==> src/rtl/rca_fa4bit.sv <==
// Ripple-carry adder: a chain of full-adder cells plus a one-cycle registered result.
// Optional signed-overflow flag (ovf, ovf_q) is enabled by defining RCA_OVF_EN.

module rca_fa_cell (
    input  logic a,
    input  logic b,
    input  logic ci,
    output logic s,
    output logic co
);
    logic p;

    assign p  = a ^ b;
    assign s  = p ^ ci;
    assign co = (a & b) | (ci & p);
endmodule

module rca_fa4bit #(
    parameter int WIDTH = 4
) (
    input  logic             clk,
    input  logic             rst,
    output logic [WIDTH-1:0] s,
    output logic [WIDTH-2:0] c,
    output logic             cout,
    input  logic [WIDTH-1:0] A,
    input  logic [WIDTH-1:0] B,
    input  logic             cin,
    output logic [WIDTH-1:0] s_q,
    output logic             cout_q
`ifdef RCA_OVF_EN
    ,
    output logic             ovf,
    output logic             ovf_q
`endif
);
    // k[i] is the carry into cell i; k[WIDTH] is the carry out of the MSB cell
    logic [WIDTH:0] k;

    assign k[0] = cin;

    genvar i;
    generate
        for (i = 0; i < WIDTH; i++) begin : g_cell
            rca_fa_cell u_cell (
                .a  (A[i]),
                .b  (B[i]),
                .ci (k[i]),
                .s  (s[i]),
                .co (k[i+1])
            );
        end
    endgenerate

    assign c    = k[WIDTH-1:1];
    assign cout = k[WIDTH];

    always_ff @(posedge clk) begin
        if (rst) begin
            s_q    <= '0;
            cout_q <= 1'b0;
        end else begin
            s_q    <= s;
            cout_q <= cout;
        end
    end

`ifdef RCA_OVF_EN
    // Signed overflow: carry into the sign bit differs from carry out of it
    assign ovf = k[WIDTH-1] ^ k[WIDTH];

    always_ff @(posedge clk) begin
        if (rst) ovf_q <= 1'b0;
        else     ovf_q <= ovf;
    end
`endif
endmodule

==> config.mk <==
export PLATFORM = ihp-sg13g2
export DESIGN_NAME = rca_fa4bit
export DESIGN_NICKNAME = d
export VERILOG_FILES = /design/src/rtl/rca_fa4bit.sv
export SDC_FILE = /design/constraint.sdc
export NUM_CORES = 1
export LEC_CHECK = 0
export ABC_AREA = 1
export ABC_CLOCK_PERIOD_IN_PS = 1660
export BUFFER_PORTS_ARGS = -buffer_cell sg13g2_buf_4
export CAP_MARGIN = 10
export CORE_AREA = 25 25 88 91
export DETAILED_ROUTE_END_ITERATION = 10
export DIE_AREA = 0 0 113 116
export SLEW_MARGIN = 10
export SYNTH_ARGS = -nofsm -noshare
export SYNTH_HDL_FRONTEND = slang
export SYNTH_SLANG_ARGS = --single-unit
==> constraint.sdc <==
create_clock -name clk -period 1.66 [get_ports clk]
set_input_delay 0.166 -clock clk [delete_from_list [all_inputs] [get_ports clk]]
set_output_delay 0.166 -clock clk [all_outputs]
set_load 0.02 [all_outputs]
==> summary.md, run 1 <==
| Metric | Value |
|---|---|
| Worst setup endpoint | `s[3]` |
| CP Class | `input pin to output pin` |
| Post_cts resized | `0` |
| # H-tree levels | `1` |
| Setup_tns | `0 ps` |
| Root Driver | `buf_2` |
| Vias in the first global route | `about 310` |
| Hold Vio Cnt, Final | `0` |
| Simple-gate share of the synthesized area | `0.2730` |
| Largest family of logic cells by synthesized area | `simple AND/OR/NAND/NOR gates` |
| First-pass GRT wire length | `around 2 mm` |
| Global Route Usage Sum | `0.01613` |
| Multiplexer share of the synthesized area | `0` |
| RSZ-0062 raised after global routing | `false` |
| Vias per cell | `just over 4` |
| Clock Tree Buf Depth | `2` |
| Setup violators final | `0` |
| Final GP Congestion | `0.4945` |
| Antenna fix cells | `0` |
| CTS Sinks | `5` |
| DR iter-0 viols | `20` |
| Largest net degree at the start of global routing | `6` |
| Critical path origin | `A[0]` |
| Tap Count | `0` |
| Setup bufs post-CTS | `0` |
| XOR/XNOR share of the synthesized area | `0.1472` |
| Drt pass-1 iters | `2` |
| Cell Count Post-Placement | `62` |
| Sequential fraction of the synthesis area | `0.4141` |
| CP endpoint kind | `output pin` |
| ANT nets after route | `0` |
| Detailed Route WL | `around 1.4 mm` |
| PD cells | `a little under 400 mW/mm2` |
| VDD IR max | `0.0006040 V` |
| P_leak | `~0.20 uW` |
| Minimum clock period | `1099 ps` |
| I/O pins | `24` |
| Hold Crit Class | `input pin to flip-flop` |
| Status | `completed` |
| Area delta synth->final | `58.28%` |
| Die Y | `between 100 and 150 um` |
| CP required | `~1500 ps` |
| Critical Path Start Type | `input pin` |
| DRC | `0` |
| Mean routed wirelength per cell | `between 20 and 25 um` |
| Final period util | `0.6621` |
| Vias post-DR | `around 270` |
| Core area | `~0.004 mm2` |
| Max-fanout violation count | `0` |
| Die X | `113 um` |
| Post-layout nets | `just under 80` |
| Actual slew at the worst max-slew pin | `209.1 ps` |
| Most used routing layer | `Metal2` |
| CTS tree | `done` |
| CTS buffer count | `3` |
| Fill cells | `between 200 and 300` |
| Finished Layout Cells | `66` |
| Share of layout cells above drive strength 1 | `0.5000` |
| IO Port Bufs | `23` |
| Mapped Avg Cell Area | `roughly 14 um2` |
| Worst-path fanout max | `3` |
| Slew Viols, Final | `0` |
| GR Layer Usage Metal4 | `0` |
| Post-synthesis compound-gate area fraction | `0.03067` |
| Metal2 track demand over resource | `0.04044` |
| Max frequency | `0.9099 GHz` |
| Global route overflow | `0` |
| CP Data Arrival Time | `just over 900 ps` |
| Reg area | `244.9 um2` |
| Num rows | `17` |
| Hpwl dp | `around 1.3 mm` |
| Clk slew on worst S/H paths | `roughly 30 ps` |
| Starting Density | `0.1475` |
| Synthesis-stage register bit count | `5` |
| Initial antenna violation count | `0` |
| Max-cap violations | `0` |
| Synthesized instance count | `42` |
| Netlist Area Pre-Place | `a little under 600 um2` |
| Rel. slew slack | `0.9166` |
| CTS Hold Bufs | `0` |
| Full die area | `0.01311 mm2` |
| Multi-input gate area | `roughly 270 um2` |
| GR Util Metal3 | `0.02548` |
| Post-synth cell types | `15` |
| Synthesis Warnings | `1` |
==> worst min path at each step <==
stage,start,to,slack [ps],cells past startpoint
2_1_floorplan,rst,cout_q,220,1
3_3_place_gp,rst,s_q[1],310,2
3_5_place_dp,rst,cout_q,310,2
4_1_cts,rst,s_q[1],160,2
5_1_grt,rst,cout_q,160,2
6_report,rst,s_q[2],160,2
==> cell type report <==
class                   count  share of cell area
clock inverters             1            0.005814
clock buffers               3             0.02907
inverters                   3             0.02326
repair buffers             23              0.3566
multi-input cells          26              0.2849
flip-flops and latches      5              0.2616
tie cells                   5             0.03876
==> power breakdown <==
part           switching [uW]  internal, uW
sequential               2.13           178
clock                    28.7          37.2
combinational            59.3          64.3
==> synthesized netlist by cell type <==
cell	n	area, um2
a21oi_1	1	9.072
buf_1	7	50.80
dfrbpq_1	5	244.9
inv_1	2	10.89
inv_4	1	10.89
nand2_1	6	43.55
nand2_2	5	54.43
nand3_1	1	9.072
nor2_1	1	7.258
nor2_2	1	10.89
nor2b_1	4	36.29
o21ai_1	1	9.072
tiehi	1	7.258
xnor2_1	1	14.52
xor2_1	5	72.58
==> layout by cell type, fill, tap and decap left out <==
cell / netlist / layout
xor2_1: 5 / 5
a21oi_1: 1 / 1
inv_1: 2 / 3
tiehi: 1 / 5
dfrbpq_1: 5 / 5
nor2b_1: 4 / 4
buf_4: 0 / 23
xnor2_1: 1 / 1
buf_2: 0 / 3
nand2_1: 6 / 6
nor2_2: 1 / 1
nand3_1: 1 / 1
inv_4: 1 / 1
nor2_1: 1 / 1
o21ai_1: 1 / 1
nand2_2: 5 / 5
==> through the flow <==
step | setup slack, ps | hold WS, ps | cell area, um2 | utilization | total power (uW)
after CTS | 538.6 | 163.0 | 936.2 | 0.2335 | 376.2
after detailed placement | 541.3 | 314.2 | 903.6 | 0.2253 | 309.0
after global routing | 461.2 | 160.2 | 936.2 | 0.2335 | 392.1
final | 560.9 | 163.0 | 936.2 | 0.2335 | 369.7
after floorplan | 723.2 | 218.7 | 620.5 | - | 247.8
after global placement | 571.1 | 314.8 | 903.6 | 0.2253 | 307.9
==> flip-flops by register name, summed over array words and instances (netlist names) <==
register  cells
cout_q        1
s_q           4
==> kinds of logic (layout without fill, tap and decap cells) <==
kind of cell | Yosys count | in the layout
xor+xnor | 6 | 6
compound gates | 2 | 2
other cells | 1 | 5
flops | 5 | 5
simple gates | 18 | 18
buf+inv | 10 | 30
==> critical path, cell delays in order <==
cell     delay, ps
buf_4           70
nor2_2          30
o21ai_1        180
nand2_2         80
nand2_2         60
nand2_2         60
nand2_2         50
nand2_2         60
nand2_1         50
inv_1           40
buf_4           80
==> routing by layer <==
metal   up-vias  part of all wire  wire length (um)
Metal1      166                 -                 -
Metal2      107              0.56               794
Metal3        0              0.44               628
Metal4        0                 0                 0
Metal5        -                 0                 0
(Power assumes the default switching activity.)
==> inputs of run 2 (changes only) <==
--- a/config.mk
+++ b/config.mk
@@ -6,7 +6,7 @@
 export NUM_CORES = 1
 export LEC_CHECK = 0
 export ABC_AREA = 1
-export ABC_CLOCK_PERIOD_IN_PS = 1660
+export ABC_CLOCK_PERIOD_IN_PS = 950
 export BUFFER_PORTS_ARGS = -buffer_cell sg13g2_buf_4
 export CAP_MARGIN = 10
 export CORE_AREA = 25 25 88 91
==> constraint.sdc (replaced) <==
create_clock -name clk -period 0.95 [get_ports clk]
set_input_delay 0.095 -clock clk [delete_from_list [all_inputs] [get_ports clk]]
set_output_delay 0.095 -clock clk [all_outputs]
set_load 0.02 [all_outputs]
==> run 2 against run 1 <==
Clock power grew 73%. Hold slack got worse by 71 ps. Routed wire length increased by 2.7%. Critical path depth unchanged. Die area did not move. Via count grew 2.2%. Highest routed layer unchanged.
==> summary.md, run 2 (synthesis gave the netlist of run 1 again) <==
| Metric | Value |
|---|---|
| Die Y | `roughly 120 um` |
| Clock share of power | `0.171` |
| Cell Count Post-Placement | `65` |
| Clk slew on worst S/H paths | `about 30 ps` |
| CP Data Arrival Time | `just under 800 ps` |
| Final period util | `0.9119` |
| CTS Hold Bufs | `0` |
| Num rows | `17` |
| DP Area | `~900 um2` |
| Cells on Worst Hold Path | `2` |
| Vias post-DR | `about 280` |
| VDD IR max | `around 0.0027 V` |
| Rel. slew slack | `0.9467` |
| Share of layout cells above drive strength 1 | `0.4930` |
| CTS buffer count | `3` |
| Post-route setup slack | `83.66 ps` |
| Detailed Route WL | `1.461 mm` |
| CP required | `850 ps` |
| ANT nets after route | `0` |
| Antenna fix cells | `0` |
| Share of total power in combinational logic | `0.356` |
| CTS tree | `done` |
| Setup violators final | `0` |
| # H-tree levels | `1` |
| Max-fanout violation count | `0` |
| Minimum clock period | `866.3 ps` |
| Post-layout nets | `between 80 and 90` |
| Starting Density | `0.1475` |
| Largest Register | `s_q` |
| Metal2 wire length | `between 800 and 900 um` |
| Most frequent cells in the layout | `buf_4 (22), nand2_2 (6)` |
| Area delta synth->final | `66.87%` |
| I/O pins | `24` |
| Top sig layer | `Metal3` |
| End of the worst hold path | `s_q[1]` |
| PD cells | `around 670 mW/mm2` |
| Status | `completed` |
| Clock Tree Buf Depth | `2` |
| Root Driver | `buf_2` |
| CP endpoint kind | `output pin` |
| Post-route design area | `~990 um2` |
| Vias per cell | `roughly 4` |
| Hpwl dp | `~1.3 mm` |
| Hold WS | `92.26 ps` |
| Mean routed wirelength per cell | `20.58 um` |
| Vias in the first global route | `between 300 and 400` |
| Setup WS pre-CTS | `around 64 ps` |
| Max-cap violations | `0` |
| Full die area | `0.01311 mm2` |
| IO Port Bufs | `23` |
| DRC | `0` |
| Initial antenna violation count | `0` |
| Int Pwr | `roughly 500 uW` |
| Critical Path Start Type | `input pin` |
| Hold Startpoint | `rst` |
| RSZ-0062 raised after global routing | `false` |
| Finished Layout Cells | `about 70` |
| Net Switching | `162.9 uW` |
| Global route overflow | `0` |
| First-pass GRT wire length | `between 2 and 2.5 mm` |
| Worst-path fanout max | `3` |
| CP Class | `input pin to output pin` |
| P_leak | `a little under 0.2 uW` |
| Most common cell after layout, fill and taps aside | `buf_4` |
| Drt pass-1 iters | `3` |
| Seq pwr share | `0.473` |
| Setup_tns | `0 ps` |
| Sw Ratio | `0.2448` |
| Max frequency | `1.154 GHz` |
| Global Route Usage Sum | `0.01581` |
| Die X | `roughly 110 um` |
| Core area | `between 0.004 and 0.005 mm2` |
| Hold Vio Cnt, Final | `0` |
| Actual slew at the worst max-slew pin | `roughly 130 ps` |
| Largest net degree at the start of global routing | `6` |
| DR iter-0 viols | `22` |
| Slew Viols, Final | `0` |
| Metal4 WL | `0 um` |
| Metal3 WL post-DR | `around 610 um` |
| Final GP Congestion | `0.4945` |
| Tap Count | `0` |
| Largest regs | `s_q x4, cout_q x1` |
| Largest register FFs | `4` |
| CTS Sinks | `5` |
| Fill cells | `291` |
| Hold Crit Class | `input pin to flip-flop` |
[run 2: cell types whose count changed in the layout (fill, tap and decap cells not counted), sizes merged]
cell  previous run  this run
buf             26        31
[run 2: area by class of cell]
cell class / instances / area [um2] / area share
Timing Repair Buffer: 28 / 379.2 / 0.3842
Multi-Input combinational cell: 26 / 270.3 / 0.2739
Sequential cell: 5 / 244.9 / 0.2482
Tie cell: 5 / 36.29 / 0.03676
Clock buffer: 3 / 27.22 / 0.02757
Inverter: 3 / 23.59 / 0.02390
Clock inverter: 1 / 5.443 / 0.005515
[run 2: what timing repair did]
item,in CTS,in global routing
gates resized for setup,0,3
setup buffers,0,2
setup endpoints to repair,0,1
[run 2: worst max-delay path by stage]
| stage | end | depth (start not counted) | start |
|---|---|---|---|
| after CTS | s[3] | 11 | A[0] |
| final | s[3] | 11 | B[0] |
| after detailed placement | s[3] | 11 | A[0] |
| after floorplan | s[3] | 10 | A[0] |
| after global placement | s[3] | 11 | A[0] |
| after global routing | s[3] | 11 | B[0] |
[run 2: power by group through the flow]
| stage | clock (uW) | combinational (uW) | sequential, uW |
|---|---|---|---|
| after floorplan | 0 | 103 | 330 |
| after global placement | 0 | 226 | 317 |
| after detailed placement | 0 | 228 | 317 |
| after CTS | 118 | 229 | 315 |
| after global routing | 129 | 257 | 316 |
| final | 114 | 237 | 315 |
[run 2: through the flow]
stage | power (uW) | utilization
floorplan | 433.0 | -
global placement | 543.1 | 0.2308
detailed placement | 545.4 | 0.2308
CTS | 660.8 | 0.2389
global route | 702.4 | 0.2462
finish | 665.3 | 0.2462
[run 2: critical path, stage by stage]
cell and delay (ps):
buf_4 70, nor2_2 40, o21ai_1 130, nand2_2 70
nand2_2 50, nand2_2 60, nand2_2 40, nand2_2 60
nand2_2 50, inv_2 30, buf_8 70
[run 2: per-layer routing]
metal   track usage  up-vias
Metal1            -      177
Metal2      0.03938      102
Metal3      0.02520        0
Metal4            0        0
Metal5            0        -
==> inputs of run 3 (changes only) <==
==> constraint.sdc (replaced) <==
create_clock -name clk -period 0.95 [get_ports clk]
set_input_delay 0.19 -clock clk [delete_from_list [all_inputs] [get_ports clk]]
set_output_delay 0.19 -clock clk [all_outputs]
set_load 0.02 [all_outputs]
==> run 3 against run 2 <==
The flow now finishes with violations (setup timing). Global-route usage up 0.31 points. Core utilization rose by 3.0 points. Critical path depth unchanged. Largest power group unchanged. Highest routed layer unchanged.
==> summary.md, run 3 (synthesis gave the netlist of run 1 again) <==
| Metric | Value |
|---|---|
| Status | `finished with violations` |
| Failing checks | `setup timing` |
| Largest Register | `s_q` |
| CP top delay family | `simple AND/OR/NAND/NOR gates` |
| Core area | `0.004010 mm2` |
| Post-layout nets | `89` |
| DRC | `0` |
| Hold Vio Cnt, Final | `0` |
| Share of layout cells above drive strength 1 | `0.4935` |
| Finished Layout Cells | `77` |
| Die X | `about 110 um` |
| Largest register FFs | `4` |
| Full die area | `0.01311 mm2` |
| Root Driver | `buf_2` |
| Antenna fix cells | `0` |
| Die Y | `roughly 120 um` |
| Largest regs | `s_q x4, cout_q x1` |
| Vias in the first global route | `approximately 380` |
| Max-fanout violation count | `0` |
| Hold Crit Class | `input pin to flip-flop` |
| Actual slew at the worst max-slew pin | `147.6 ps` |
| Int Pwr | `532.5 uW` |
| Detailed Route WL | `~1.6 mm` |
| CTS Sinks | `5` |
| CP Cell Sequence | `buf_16 > nor2_2 > o21ai_1 > nand2_2 > nand2_2 > nand2_2 > nand2_2 > nand2_2 > nand2_2 > inv_2 > buf_8` |
| Hpwl dp | `around 1.5 mm` |
| DR iter-0 viols | `24` |
| Critical Path Slowest Stage Cell | `o21ai_1` |
| P_leak | `between 0.15 and 0.2 uW` |
| Drt pass-1 iters | `2` |
| Mean routed wirelength per cell | `about 21 um` |
| Global Route Usage Sum | `0.01886` |
| Crit-path most repeated cell | `nand2_2` |
| VDD IR max | `0.0007127 V` |
| Crit path depth | `11` |
| Setup violators final | `5` |
| CP Data Arrival Time | `between 800 and 900 ps` |
| Number of buffer and inverter stages on the critical path | `3` |
| Max-cap violations | `0` |
| Area delta synth->final | `87.12%` |
| Fill cells | `roughly 300` |
| CTS buffer count | `3` |
| Starting Density | `0.1475` |
| Num rows | `17` |
| Final GP Congestion | `0.4951` |
| Seq pwr share | `0.447` |
| Largest stage delay on the critical path | `about 150 ps` |
| Rel. slew slack | `0.9411` |
| Clock share of power | `0.163` |
| CP endpoint kind | `output pin` |
| PD cells | `about 640 mW/mm2` |
| Tap Count | `0` |
| IO Port Bufs | `23` |
| Slew Viols, Final | `0` |
| Vias per cell | `4.065` |
| Initial antenna violation count | `0` |
| Minimum clock period | `between 1000 and 1500 ps` |
| RSZ-0062 raised after global routing | `true` |
| CP required | `760 ps` |
| # H-tree levels | `1` |
| Most common cell after layout, fill and taps aside | `buf_4` |
| First-pass GRT wire length | `about 2.5 mm` |
| Final period util | `1.103` |
| Clk slew on worst S/H paths | `~30 ps` |
| Largest net degree at the start of global routing | `6` |
| CTS Hold Bufs | `0` |
| Cell Count Post-Placement | `72` |
| Net Switching | `171.1 uW` |
| Critical Path Start Type | `input pin` |
| CP Class | `input pin to output pin` |
| Setup_tns | `-368.0 ps` |
| ANT nets after route | `0` |
| Most frequent cells in the layout | `buf_4 (17), buf_1 (10), nand2_2 (6)` |
| Share of total power in combinational logic | `0.389` |
| Sw Ratio | `0.2431` |
| Clock Tree Buf Depth | `2` |
| Worst-path fanout max | `3` |
| Max frequency | `around 0.95 GHz` |
| Setup WS pre-CTS | `-130.7 ps` |
| Cells on Worst Hold Path | `2` |
| Global route overflow | `0` |
| Vias post-DR | `roughly 310` |
| CTS tree | `done` |
| Post-route setup slack | `-98.20 ps` |
| I/O pins | `24` |
[run 3: per-stage QoR]
step                      power (uW)  hold slack [ps]    util  area [um2]
after floorplan                436.1            242.7       -       626.0
after global placement         558.3            338.3  0.2443       979.8
after detailed placement       563.0            337.0  0.2443       979.8
after CTS                      720.7            189.7  0.2833        1136
after global routing           744.0            199.0  0.2760        1107
final                          703.8            192.2  0.2760        1107
[run 3: layout make-up]
cell class	count	area, um2	share of cell area
flip-flops and latches	5	244.9	0.2213
tie cells	5	36.29	0.03279
clock inverters	1	5.443	0.004918
inverters	3	23.59	0.02131
clock buffers	3	27.22	0.02459
multi-input cells	26	277.6	0.2508
repair buffers	34	491.7	0.4443
[run 3: repair_timing]
item                                    CTS  global route
resized for setup                         9             3
endpoints found under the setup margin    5             9
setup buffers                             6             1
pin swaps                                 3             3
[run 3: final timing paths]
| check | startpoint | to | slack (ps) |
|---|---|---|---|
| max | B[0] | s[3] | -100 |
| min | rst | s_q[2] | 190 |
[run 3: power by group through the flow]
stage               logic, uW  registers, uW  clock network [uW]
floorplan                 107            330                   0
global placement          241            317                   0
detailed placement        245            318                   0
CTS                       288            315                 117
global route              302            316                 126
finish                    274            315                 115
[run 3: per-layer routing]
layer / up-vias / routed length [um] / track usage
Metal5: - / 0 / 0
Metal4: 0 / 0 / 0
Metal3: 0 / 650 / 0.02912
Metal2: 126 / 968 / 0.04817
Metal1: 187 / - / -
